$ cat src/rtl/mips_pkg.sv
// Shared MIPS fetch/decode definitions: reset vector, opcodes, fetch FSM states
// and the branch/jump target arithmetic also used by decoder-side code.
package mips_pkg;

    localparam logic [31:0] RESET_PC_DEF = 32'h0040_0000;
    localparam int          MAX_OUT_DEF  = 2;

    localparam logic [5:0] OP_RTYPE = 6'h00;
    localparam logic [5:0] OP_J     = 6'h02;
    localparam logic [5:0] OP_JAL   = 6'h03;
    localparam logic [5:0] OP_BEQ   = 6'h04;
    localparam logic [5:0] OP_BNE   = 6'h05;

    typedef enum logic [1:0] {
        S_BOOT  = 2'd0,
        S_RUN   = 2'd1,
        S_FLUSH = 2'd2
    } fetch_state_e;

    typedef struct packed {
        logic [31:0] pc;
        logic [31:0] instr;
    } fetch_entry_t;

    function automatic logic [31:0] branch_target(input logic [31:0] pc, input logic [31:0] instr);
        logic [31:0] pc4;
        pc4 = pc + 32'd4;
        return pc4 + {{14{instr[15]}}, instr[15:0], 2'b00};
    endfunction

    function automatic logic [31:0] jump_target(input logic [31:0] pc, input logic [31:0] instr);
        logic [31:0] pc4;
        pc4 = pc + 32'd4;
        return {pc4[31:28], instr[25:0], 2'b00};
    endfunction

endpackage

$ cat src/rtl/fetch_buf.sv
// Small FIFO of fetched {pc, instr} pairs between instruction memory and the decoder.
// Flush empties it in one cycle; depth equals the fetch credit limit, so it cannot overflow.
module fetch_buf
    import mips_pkg::*;
#(
    parameter int DEPTH = 2,
    parameter int CNT_W = $clog2(DEPTH + 1)
) (
    input  logic             clk,
    input  logic             reset_n,
    input  logic             push_i,
    input  fetch_entry_t     push_data_i,
    input  logic             pop_i,
    input  logic             flush_i,
    output fetch_entry_t     head_o,
    output logic             empty_o,
    output logic [CNT_W-1:0] count_o
);

    localparam int PTR_W = (DEPTH > 1) ? $clog2(DEPTH) : 1;

    fetch_entry_t     mem_q [DEPTH];
    logic [PTR_W-1:0] wr_ptr_q;
    logic [PTR_W-1:0] rd_ptr_q;
    logic [CNT_W-1:0] count_q;
    logic             pop_eff;

    function automatic logic [PTR_W-1:0] ptr_inc(input logic [PTR_W-1:0] p);
        return (p == PTR_W'(DEPTH - 1)) ? '0 : p + 1'b1;
    endfunction

    assign pop_eff = pop_i && (count_q != '0);
    assign head_o  = mem_q[rd_ptr_q];
    assign empty_o = (count_q == '0);
    assign count_o = count_q;

    genvar gi;
    generate
        for (gi = 0; gi < DEPTH; gi++) begin : g_entry
            always_ff @(posedge clk or negedge reset_n) begin
                if (!reset_n) begin
                    mem_q[gi] <= '0;
                end else if (push_i && !flush_i && (wr_ptr_q == PTR_W'(gi))) begin
                    mem_q[gi] <= push_data_i;
                end
            end
        end
    endgenerate

    always_ff @(posedge clk or negedge reset_n) begin
        if (!reset_n) begin
            wr_ptr_q <= '0;
            rd_ptr_q <= '0;
            count_q  <= '0;
        end else if (flush_i) begin
            wr_ptr_q <= '0;
            rd_ptr_q <= '0;
            count_q  <= '0;
        end else begin
            if (push_i) begin
                wr_ptr_q <= ptr_inc(wr_ptr_q);
            end
            if (pop_eff) begin
                rd_ptr_q <= ptr_inc(rd_ptr_q);
            end
            count_q <= count_q + CNT_W'(push_i) - CNT_W'(pop_eff);
        end
    end

    // The fetch credit rule guarantees this; a hit means the credit logic is broken.
    assert property (@(posedge clk) disable iff (!reset_n)
        !(push_i && !flush_i && (count_q == CNT_W'(DEPTH))));

endmodule

$ cat src/rtl/fetch_unit.sv
// Instruction fetch stage: owns the PC, issues credit-limited word reads, buffers returns
// and redirects on decoder branch/jump, discarding responses already in flight.
module fetch_unit
    import mips_pkg::*;
#(
    parameter logic [31:0] RESET_PC = RESET_PC_DEF,
    parameter int          MAX_OUT  = MAX_OUT_DEF
) (
    input  logic        clk,
    input  logic        reset_n,
    output logic        imem_req,
    output logic [31:0] imem_addr,
    input  logic        imem_ready,
    input  logic        imem_rvalid,
    input  logic [31:0] imem_rdata,
    output logic [31:0] instr,
    output logic [31:0] instr_pc,
    output logic        instr_valid,
    input  logic        instr_ready,
    input  logic        dobranch,
    input  logic        dojump
);

    localparam int CNT_W = $clog2(MAX_OUT + 1);

    fetch_state_e     state_q, state_d;
    logic [31:0]      fetch_pc_q, fetch_pc_d;
    logic [CNT_W-1:0] outstanding_q, outstanding_d;
    logic [CNT_W-1:0] discard_q, discard_d;

    fetch_entry_t     buf_head;
    fetch_entry_t     buf_push_data;
    logic             buf_empty;
    logic [CNT_W-1:0] buf_count;
    logic             buf_push;
    logic             buf_pop;

    logic [CNT_W:0]   inflight_sum;
    logic             accept;
    logic             taken;
    logic [31:0]      target;

    fetch_buf #(
        .DEPTH (MAX_OUT),
        .CNT_W (CNT_W)
    ) u_buf (
        .clk         (clk),
        .reset_n     (reset_n),
        .push_i      (buf_push),
        .push_data_i (buf_push_data),
        .pop_i       (buf_pop),
        .flush_i     (taken),
        .head_o      (buf_head),
        .empty_o     (buf_empty),
        .count_o     (buf_count)
    );

    // Credits cover both words in flight and words waiting in the buffer.
    assign inflight_sum = {1'b0, outstanding_q} + {1'b0, buf_count};
    assign imem_req     = (state_q == S_RUN) && (inflight_sum < (CNT_W + 1)'(MAX_OUT));
    assign imem_addr    = fetch_pc_q;
    assign accept       = imem_req && imem_ready;

    assign instr_valid  = !buf_empty;
    assign instr        = instr_valid ? buf_head.instr : 32'd0;
    assign instr_pc     = instr_valid ? buf_head.pc    : 32'd0;
    assign buf_pop      = instr_valid && instr_ready;
    assign taken        = buf_pop && (dobranch || dojump);
    assign target       = dojump ? jump_target(buf_head.pc, buf_head.instr)
                                 : branch_target(buf_head.pc, buf_head.instr);

    // Returned words pair with the pc of the oldest request; in-flight pcs trail fetch_pc.
    assign buf_push           = imem_rvalid && (discard_q == '0) && !taken;
    assign buf_push_data.pc   = fetch_pc_q - {outstanding_q, 2'b00};
    assign buf_push_data.instr = imem_rdata;

    always_comb begin
        outstanding_d = outstanding_q + CNT_W'(accept) - CNT_W'(imem_rvalid);
        discard_d     = discard_q;
        fetch_pc_d    = fetch_pc_q;
        if (imem_rvalid && (discard_q != '0)) begin
            discard_d = discard_q - 1'b1;
        end
        if (accept) begin
            fetch_pc_d = fetch_pc_q + 32'd4;
        end
        if (taken) begin
            discard_d  = outstanding_d;
            fetch_pc_d = target;
        end
    end

    always_comb begin
        state_d = state_q;
        case (state_q)
            S_BOOT:  state_d = S_RUN;
            S_RUN:   if (taken && (discard_d != '0)) state_d = S_FLUSH;
            S_FLUSH: if (discard_q == '0) state_d = S_RUN;
            default: state_d = S_BOOT;
        endcase
    end

    always_ff @(posedge clk or negedge reset_n) begin
        if (!reset_n) begin
            state_q       <= S_BOOT;
            fetch_pc_q    <= RESET_PC;
            outstanding_q <= '0;
            discard_q     <= '0;
        end else begin
            state_q       <= state_d;
            fetch_pc_q    <= fetch_pc_d;
            outstanding_q <= outstanding_d;
            discard_q     <= discard_d;
        end
    end

endmodule

$ cat config.mk
export PLATFORM = asap7
export DESIGN_NAME = fetch_unit
export DESIGN_NICKNAME = d
export VERILOG_FILES = /design/src/rtl/mips_pkg.sv /design/src/rtl/fetch_buf.sv /design/src/rtl/fetch_unit.sv
export SDC_FILE = /design/constraint.sdc
export NUM_CORES = 1
export LEC_CHECK = 0
export ABC_AREA = 1
export ABC_CLOCK_PERIOD_IN_PS = 761
export BUFFER_PORTS_ARGS = -buffer_cell BUFx2_ASAP7_75t_R
export CAP_MARGIN = 20
export CORE_ASPECT_RATIO = 0.8
export CORE_UTILIZATION = 61
export CORNER = TC
export DETAILED_ROUTE_END_ITERATION = 12
export PLACE_DENSITY = 0.83
export SYNTH_ARGS = -nofsm -noshare
export SYNTH_HDL_FRONTEND = slang
export SYNTH_SLANG_ARGS = --single-unit
$ cat constraint.sdc
# times in ps, capacitances in fF
create_clock -name clk -period 761 [get_ports clk]
set_input_delay 114.15 -clock clk [delete_from_list [all_inputs] [get_ports clk]]
set_output_delay 114.15 -clock clk [all_outputs]
set_load 0.5 [all_outputs]
==> results of run 1 <==
==> logic make-up after synthesis <==
kind of cell,share of synthesized area (%)
other cells,0.02084
fa+ha+maj,0.4168
simple gates,31.78
flops,30.70
compound gates,23.33
buf+inv,8.211
xor+xnor,5.536
==> layout by cell type (no fill, tap or decap), types with 3 or more instances in the layout <==
cell,netlist,layout
AND2x2,92,92
AND3x1,58,58
AND4x1,8,8
AND5x1,8,8
AO21x1,194,194
AO22x1,3,3
AOI21x1,103,103
AOI22x1,11,11
BUFx10,0,21
BUFx2,85,135
BUFx3,5,14
DFFASRHQNx1,170,170
FAx1,3,3
INVx1,204,202
INVx2,4,6
INVx5,0,3
NAND2x1,185,185
NAND2x2,12,12
NAND3x1,35,35
NAND3x2,3,3
NOR2x1,254,254
NOR2x2,9,9
NOR3x1,9,9
OA21x2,54,54
OA22x2,3,3
OAI21x1,100,100
OR2x2,4,4
OR3x1,15,15
TIEHIx1,1,170
XNOR2x1,3,3
XNOR2x2,7,7
XOR2x2,60,60
==> where the power goes <==
part	internal (uW)	switching, uW	total, uW	leakage [uW]
Sequential	440	115	555	0.0296
Combinational	814	1190	2010	0.116
Clock	135	109	244	0.00812
==> metrics by stage <==
stage / hold slack [ps] / std cells / instance area, um^2 / power (uW) / worst slack, ps
2_1_floorplan: 67.65 / 1892 / 217.3 / 2270 / 173.3
3_3_place_gp: 68.96 / 2068 / 224.3 / 2523 / 131.7
3_5_place_dp: 69.70 / 2068 / 224.3 / 2544 / 118.9
4_1_cts: 42.53 / 2100 / 229.9 / 2791 / 118.6
5_1_grt: 31.07 / 2100 / 229.9 / 2907 / 72.37
6_report: 30.79 / 2100 / 229.9 / 2806 / 92.08
==> registers in the layout, indices dropped and copies added, names as in the netlist <==
| register | cells |
|---|---|
| u_buf.mem_q | 128 |
| imem_addr | 32 |
| discard_q | 2 |
| outstanding_q | 2 |
| state_q | 2 |
| u_buf.count_o | 2 |
| u_buf.rd_ptr_q | 1 |
| u_buf.wr_ptr_q | 1 |
==> critical path, delay by kind of cell, from the launching register on <==
| kind | cells | cell delay, ps |
|---|---|---|
| AOI/OAI and AO/OA | 6 | 175 |
| buffers and inverters | 2 | 73 |
| and+or+nand+nor | 9 | 270 |
| DFF | 1 | 83 |
==> layout make-up <==
cell class	instances	area [um^2]
clock buffers	24	4.739
flip-flops and latches	170	64.44
tie cells	170	7.436
inverters	209	9.258
fillers	1803	110.7
multi-input cells	1245	128.2
repair buffers	152	11.46
clock inverters	8	0.8456
well taps	122	3.558
==> synth_stat cells (2+ instances only) <==
cell         instances
BUFx3                5
OA21x2              54
NOR3x1               9
AND4x1               8
AO21x1             194
AND5x1               8
BUFx2               85
NAND3x2              3
NOR2x2               9
XNOR2x2              7
AND3x1              58
OR2x2                4
NAND3x1             35
AO22x1               3
INVx2                4
BUFx6f               5
FAx1                 3
NOR2x1             254
XNOR2x1              3
BUFx12f              2
DFFASRHQNx1        170
NAND2x1            185
OAI21x1            100
MAJx2                2
XOR2x2              60
AOI21x1            103
INVx1              204
NAND2x2             12
OR3x1               15
XOR2x1               2
OA22x2               3
OR5x1                2
AOI22x1             11
AND2x2              92
==> worst max path at each step <==
stage	to	slack, ps	startpoint	cells past startpoint
2_1_floorplan	imem_addr[21]	173	u_buf.rd_ptr_q	23
3_3_place_gp	imem_addr[26]	132	u_buf.rd_ptr_q	17
3_5_place_dp	imem_addr[30]	119	u_buf.rd_ptr_q	17
4_1_cts	imem_addr[30]	119	u_buf.rd_ptr_q	17
5_1_grt	imem_addr[30]	72	u_buf.rd_ptr_q	17
6_report	imem_addr[30]	92	u_buf.rd_ptr_q	17
==> layer usage <==
| layer | share of wire [%] | wire length, um |
|---|---|---|
| M7 | 0 | 0 |
| M6 | 0 | 0 |
| M5 | 2.0 | 99 |
| M4 | 18 | 904 |
| M3 | 44 | 2204 |
| M2 | 36 | 1777 |
==> impl_metrics.ini, run 1 <==
[outcome]
status = finished, final reports clean

[clocking]
clkTransAtPathRegs_ps = 17
cts_buffer_depth = 2
cts_setup_buffers = 0
clkLatencyLatePin_ps = 90
cts_sinks = 170
cts_resized = 0
cts_tree = built
cts_htree_levels = 4
cts_hold_buf = 0
cts_made_buffers = 17
root_buffer = BUFx4

[placed_design]
dp_hpwl_mm = 3.780
globalplace.congestion = 0.6484
place.port_buffers = 136

[sta]
fmax_mhz = 1495
relSlewSlack_pct = 11.83
clock_skew_ps = 6.502
hold_viol = 0
period_minus_slack_ps = 668.9
rsz0062_at_grt = no
tightest_slew_ps = 282.1
min_period_over_period_pct = 87.90
drv_slew = 0
setup_viol = 0
tns_ps = 0

[yosys]
ys.flop_type = DFFASRHQNx1
synth_area_per_cell_um2 = 0.1218
seq_area_frac_synth_pct = 30.70
synth.area.top_cells = DFFASRHQNx1, NOR2x1, AO21x1
ys.warnings.count = 1
netlist_area_um2 = 209.9
synth_cells = 1723
async_flop_share_pct = 100.0
netlist.area_leader.share_pct = 30.70
synth_cell_types = 43
synth.largest_area_cell = DFFASRHQNx1
ys_seq_elements = 170

[global_route]
overflow = 0
use_m4_pct = 5.387
gr-usage-m2_pct = 37.28
busiest_layer = M2
use_m3_pct = 25.79
grt_max_degree = 77
grt_pass1_vias = 14043
grt_pass1_wl_mm = 7.623
grt_usage_pct = 14.32

[hold_path]
hp-class = input pin to async pin

[worst_setup_path]
rr_endpoint = imem_addr[30]
reg2regPathDepth = 17
crit_fanout = 76
critical_path_class = flip-flop to flip-flop
r2r_slack_ps = 92
arrival_ps = 739
start_kind = flip-flop
crit_top_cell = OAI21x1
cp-end-kind = flip-flop
worstPathRequired_ps = 831
cpPeakStageDelay_ps = 83
slowest_stage = DFFASRHQNx1
r2r_start = u_buf.rd_ptr_q
path_cells = BUFx6f -> OAI21x1 -> NOR2x1 -> AND2x4 -> NAND2x2 -> INVx2 -> NAND3x2 -> OAI21x1 -> AOI21x1 -> NOR2x2 -> NAND2x1 -> NOR3x1 -> NAND2x1 -> NAND3x1 -> OAI21x1 -> OAI21x1 -> AOI21x1

[detailed_routing]
dr.pass1.iters = 4
vias = 16182
vias_per_cell = 7.706
ant_nets = 0
remaining_drc_errors = 0
drt_iter0_drc = 449
routed_wl_mm = 4.986
routedWlPerCell_um = 2.374

[floorplan]
dieArea_um2 = 422.7
die_x_um = 22.74
io_pins = 137
design.core.area_um2 = 340.6
initial_core_util_pct = 61.62
rows = 61
die_h_um = 18.59

[cells_and_area]
antennaDiodeCount = 0
syn_to_final_growth_pct = 9.537
post-route-util_pct = 67.50
drive_gt1_share_pct = 22.24
final_nets = 2007

[pwr]
p_leak_uw = 0.1538
ir_drop_uv = 6062
powerDensity_nw_per_um2 = 12210

[job]
cap_violations = 0
Power figures use the tool's default switching activity.
==> run 2, diff against run 1 <==
Settings changed: CORE_ASPECT_RATIO 0.8 to 1.1.
==> run 2 against run 1 <==
Cell area rose by 0.60%. Critical path type unchanged. Largest power group unchanged. Combinational power hardly changed. Critical path depth unchanged. Total power fell by 0.60%.
==> impl_metrics.ini, run 2 (same netlist as run 1, synthesis figures left out) <==
[clocking]
cts_tree = built
cts_htree_levels = 4
clkLatencyLatePin_ps = 91
clkTransAtPathRegs_ps = 19
cts_hold_buf = 0
cts_resized = 0
cts_sinks = 170
cts_setup_buffers = 0
cts_made_buffers = 17
root_buffer = BUFx4
cts_buffer_depth = 2

[worst_setup_path]
arrival_ps = 695
critical_path_class = flip-flop to flip-flop
start_kind = flip-flop
cpPeakStageDelay_ps = 76
crit_family = simple AND/OR/NAND/NOR gates
path_cells = BUFx10 -> OAI21x1 -> NOR2x1 -> AND2x4 -> NAND2x2 -> INVx2 -> NAND3x2 -> NAND3x1 -> NAND2x1 -> NOR2x1 -> NAND2x1 -> NOR2x1 -> OR2x2 -> AOI21x1 -> XOR2x1 -> OAI21x1 -> AOI21x1
crit_fanout = 110
r2r_slack_ps = 137
rr_endpoint = imem_addr[26]
worstPathRequired_ps = 832
slowest_stage = OAI21x1
reg2regPathDepth = 17
path_buf_inv = 2
cp-end-kind = flip-flop
crit_top_cell = NOR2x1
r2r_start = u_buf.rd_ptr_q

[pwr]
ir_drop_uv = 5034
p_leak_uw = 0.1534
powerDensity_nw_per_um2 = 12060
finalPower_uw = 2790

[floorplan]
design.core.area_um2 = 338.5
initial_core_util_pct = 62.01
rows = 71
io_pins = 137
dieArea_um2 = 422.4
die_x_um = 19.69
die_h_um = 21.46

[sta]
tightest_slew_ps = 297.1
hold_ws_ps = 43.68
hold_viol = 0
drv_slew = 0
setup_viol = 0
min_period_over_period_pct = 81.94
fmax_mhz = 1604
relSlewSlack_pct = 7.150
clock_skew_ps = 7.526
rsz0062_at_grt = no
period_minus_slack_ps = 623.6
tns_ps = 0

[placed_design]
place.port_buffers = 136
dp_hpwl_mm = 3.705
globalplace.congestion = 0.6251
place_area_um2 = 225.1

[global_route]
use_m4_pct = 3.863
use_m3_pct = 31.85
gr-usage-m2_pct = 28.91
grt_usage_pct = 14.01
grt_pass1_wl_mm = 7.439
grt_pass1_vias = 14279
grt_max_degree = 111
overflow = 0
busiest_layer = M3

[detailed_routing]
dr.pass1.iters = 4
drt_iter0_drc = 307
drt-m2-wl_mm = 1.439
routed_wl_mm = 4.831
remaining_drc_errors = 0
routedWlPerCell_um = 2.279
m4_length_um = 639
ant_nets = 0
vias_per_cell = 7.368
m3_length_mm = 2.631
vias = 15621

[cells_and_area]
final_nets = 2007
top_register = u_buf.mem_q
largest_register_ffs = 128
fill_cells = 1782
antennaDiodeCount = 0
final_cell_mix = NOR2x1, INVx1, AO21x1, NAND2x1
seq_area_um2 = 64.44
drive_gt1_share_pct = 22.24
layout_commonest_cell = NOR2x1
multi_input_area_um2 = 128.2
design_area_um2 = 231.3
syn_to_final_growth_pct = 10.20

[job]
cap_violations = 0

[outcome]
status = finished, final reports clean

[hold_path]
hp-class = input pin to flip-flop
hp-start = imem_rdata[4]
hold_depth = 2
min_to = u_buf.mem_q[4]
run 2: layout make-up:
class | count | share of cell area (%)
multi-input combinational | 1245 | 55.41
clock inverter | 13 | 1.109
sequential | 170 | 27.86
clock buffer | 19 | 1.576
inverter | 209 | 4.003
timing repair buffer | 152 | 5.030
tap | 142 | 1.790
tie | 170 | 3.215
run 2: stage by stage:
step | instances | utilization (%) | worst slack [ps]
after global placement | 2088 | 66.49 | 166.1
after CTS | 2120 | 68.33 | 153.8
final | 2120 | 68.33 | 137.4
after detailed placement | 2088 | 66.49 | 154.7
after floorplan | 1892 | - | 173.3
after global routing | 2120 | 68.33 | 83.05
run 2: worst max-delay path by stage:
| stage | start | endpoint | slack [ps] | cells after the start |
|---|---|---|---|---|
| finish | u_buf.rd_ptr_q | imem_addr[26] | 137 | 17 |
| global route | u_buf.rd_ptr_q | imem_addr[26] | 83 | 17 |
| CTS | u_buf.rd_ptr_q | imem_addr[26] | 154 | 17 |
| detailed placement | u_buf.rd_ptr_q | imem_addr[26] | 155 | 17 |
| global placement | u_buf.rd_ptr_q | imem_addr[26] | 166 | 17 |
| floorplan | u_buf.rd_ptr_q | imem_addr[21] | 173 | 23 |
run 2: worst reg2reg max path, stage delays in order (launching register included):
cell and delay, ps:
DFFASRHQNx1 65, BUFx10 48, OAI21x1 105, NOR2x1 37, AND2x4 37, NAND2x2 27, INVx2 23, NAND3x2 37
NAND3x1 22, NAND2x1 31, NOR2x1 29, NAND2x1 34, NOR2x1 17, OR2x2 26, AOI21x1 16, XOR2x1 24
OAI21x1 13, AOI21x1 15
run 2: routing by layer:
layer  vias to the layer above  part of all wire, %
M7                           -                 0.19
M6                           2                    0
M5                           2                  2.3
M4                         124                   13
M3                        1172                   54
M2                        8491                   30
M1                        5830                    -
run 2: where the power goes:
group	internal, uW	total, uW	switching (uW)	leakage, uW
Sequential	440	548	108	0.0296
Combinational	812	2010	1200	0.117
Clock	111	231	120	0.00736
Total	1360	2790	1430	0.153
==> run 3, diff against run 2 <==
Settings changed: ABC_CLOCK_PERIOD_IN_PS 761 to 560, CORE_UTILIZATION 61 to 55, PLACE_DENSITY 0.83 to 0.79.
Clock period 761 ps to 560 ps, I/O delays scaled along.
==> run 3 against run 2 <==
Core utilization down 4.6 points. Clock power up 30%. Critical path depth up 4. Count of clock-buffer cells in the layout down 1. Combinational power up 46%. Worst hold slack worse by 32 ps. Routed wire length up 4.3%. Largest power group unchanged.
==> impl_metrics.ini, run 3 (same netlist as run 1, synthesis figures left out) <==
[cells_and_area]
post-route-util_pct = 63.72
top_register = u_buf.mem_q
drive_gt1_share_pct = 26.47
layout_commonest_cell = NOR2x1
syn_to_final_growth_pct = 14.21
final_nets = 2092
largest_register_ffs = 128
antennaDiodeCount = 0
design_area_um2 = 239.7
final_cell_mix = NOR2x1, INVx1, AO21x1, NAND2x1

[sta]
min_period_over_period_pct = 98.01
hold_ws_ps = 11.47
tightest_slew_ps = 239.7
setup_viol = 0
tns_ps = 0
relSlewSlack_pct = 25.11
fmax_mhz = 1822
clock_skew_ps = 8.023
period_minus_slack_ps = 548.8
finalWorstSetupSlack_ps = 11.16
rsz0062_at_grt = yes
hold_viol = 0
drv_slew = 0

[outcome]
status = finished, final reports clean

[floorplan]
initial_core_util_pct = 55.80
dieArea_um2 = 463.9
design.core.area_um2 = 376.2
rows = 75
die_x_um = 20.63
die_h_um = 22.49
io_pins = 137

[worst_setup_path]
slowest_stage = DFFASRHQNx1
cpPeakStageDelay_ps = 74
crit_fanout = 26
cp-end-kind = flip-flop
critical_path_class = flip-flop to flip-flop
start_kind = flip-flop
path_cells = BUFx6f -> BUFx12f -> BUFx6f -> NAND2x1 -> OAI21x1 -> NAND2x1 -> NOR2x1 -> AND2x2 -> INVx1 -> NOR2x1 -> NAND2x1 -> BUFx3 -> NAND2x1 -> INVx1 -> AOI21x1 -> OAI21x1 -> AOI21x1 -> NAND3x1 -> AND2x2 -> OAI21x1 -> AOI21x1
crit_top_cell = NAND2x1
r2r_slack_ps = 11
arrival_ps = 622
worstPathRequired_ps = 633

[detailed_routing]
ant_nets = 0
drt_iter0_drc = 367
dr.pass1.iters = 4
remaining_drc_errors = 0
routed_wl_mm = 5.037
vias_per_cell = 7.128
routedWlPerCell_um = 2.276
vias = 15775

[placed_design]
place.port_buffers = 136
place_area_um2 = 228.8
dp_hpwl_mm = 3.923
post-place-ws_ps = 0.9764
globalplace.congestion = 0.5961

[hold_path]
hp-class = input pin to flip-flop

[global_route]
grt_pass1_vias = 14458
grt_max_degree = 80
overflow = 0
grt_usage_pct = 13.12
grt_pass1_wl_mm = 7.669

[clocking]
clkLatencyLatePin_ps = 93
cts_buffer_depth = 2
cts_tree = built
clkTransAtPathRegs_ps = 19
cts_made_buffers = 17
cts_hold_buf = 0
cts_sinks = 170
cts_htree_levels = 4
root_buffer = BUFx4

[pwr]
ir_drop_uv = 6180
powerDensity_nw_per_um2 = 16580
p_leak_uw = 0.1661

[job]
cap_violations = 0
## run 3: changes by cell type in the layout (fill, tap and decap cells not counted), sizes merged
cell	delta
CKINVDC	-5
NOR2	+1
BUF	+83
INV	+6
## run 3: through the flow
| step | power (uW) | std cells |
|---|---|---|
| floorplan | 3100 | 1892 |
| global placement | 3503 | 2134 |
| detailed placement | 3530 | 2134 |
| CTS | 3843 | 2172 |
| global route | 4127 | 2213 |
| finish | 3974 | 2213 |
## run 3: power by group
group | leakage (uW) | switching (uW) | internal, uW | total [uW]
Sequential | 0.0296 | 148 | 597 | 746
Combinational | 0.129 | 1680 | 1250 | 2930
Clock | 0.00705 | 154 | 147 | 301
## run 3: critical path, delay by kind of cell, from the launching register on
kind	cells	cell delay [ps]
simple gates	9	192
compound gates	6	103
flops	1	74
buf+inv	6	143
## run 3: area by class of cell
class	count	area (um^2)
fillers	2065	136.5
multi-input cells	1246	129.8
flip-flops and latches	170	64.44
repair buffers	236	19.36
inverters	209	9.287
tie cells	170	7.436
well taps	150	4.374
clock buffers	18	3.572
clock inverters	14	1.385
## run 3: metal layers
metal / global-route usage (%) / wire [um]
M3: 30.01 / 2788
M7: 0 / 0
M5: 2.501 / 125
M6: 0 / 0
M4: 3.415 / 562
M2: 27.43 / 1561
## run 3: final timing paths
| path | depth (start not counted) | to | from |
|---|---|---|---|
| worst max register to register | 21 | imem_addr[31] | u_buf.rd_ptr_q |
| worst max-delay path | 21 | imem_addr[31] | u_buf.rd_ptr_q |
| worst min register to register | 2 | u_buf.mem_q[27] | u_buf.mem_q[27] |
| min in group asynchronous | 1 | u_buf.mem_q[19] | reset_n |
| max in group asynchronous | 2 | u_buf.mem_q[38] | reset_n |
| worst min-delay path | 2 | u_buf.mem_q[83] | imem_rdata[19] |
## run 3: repair_timing
action                     CTS  global route
resized for setup            1            33
setup endpoints to repair    4            18
pin swaps                    1            38
cloned                       1             1
setup buffers                5            40
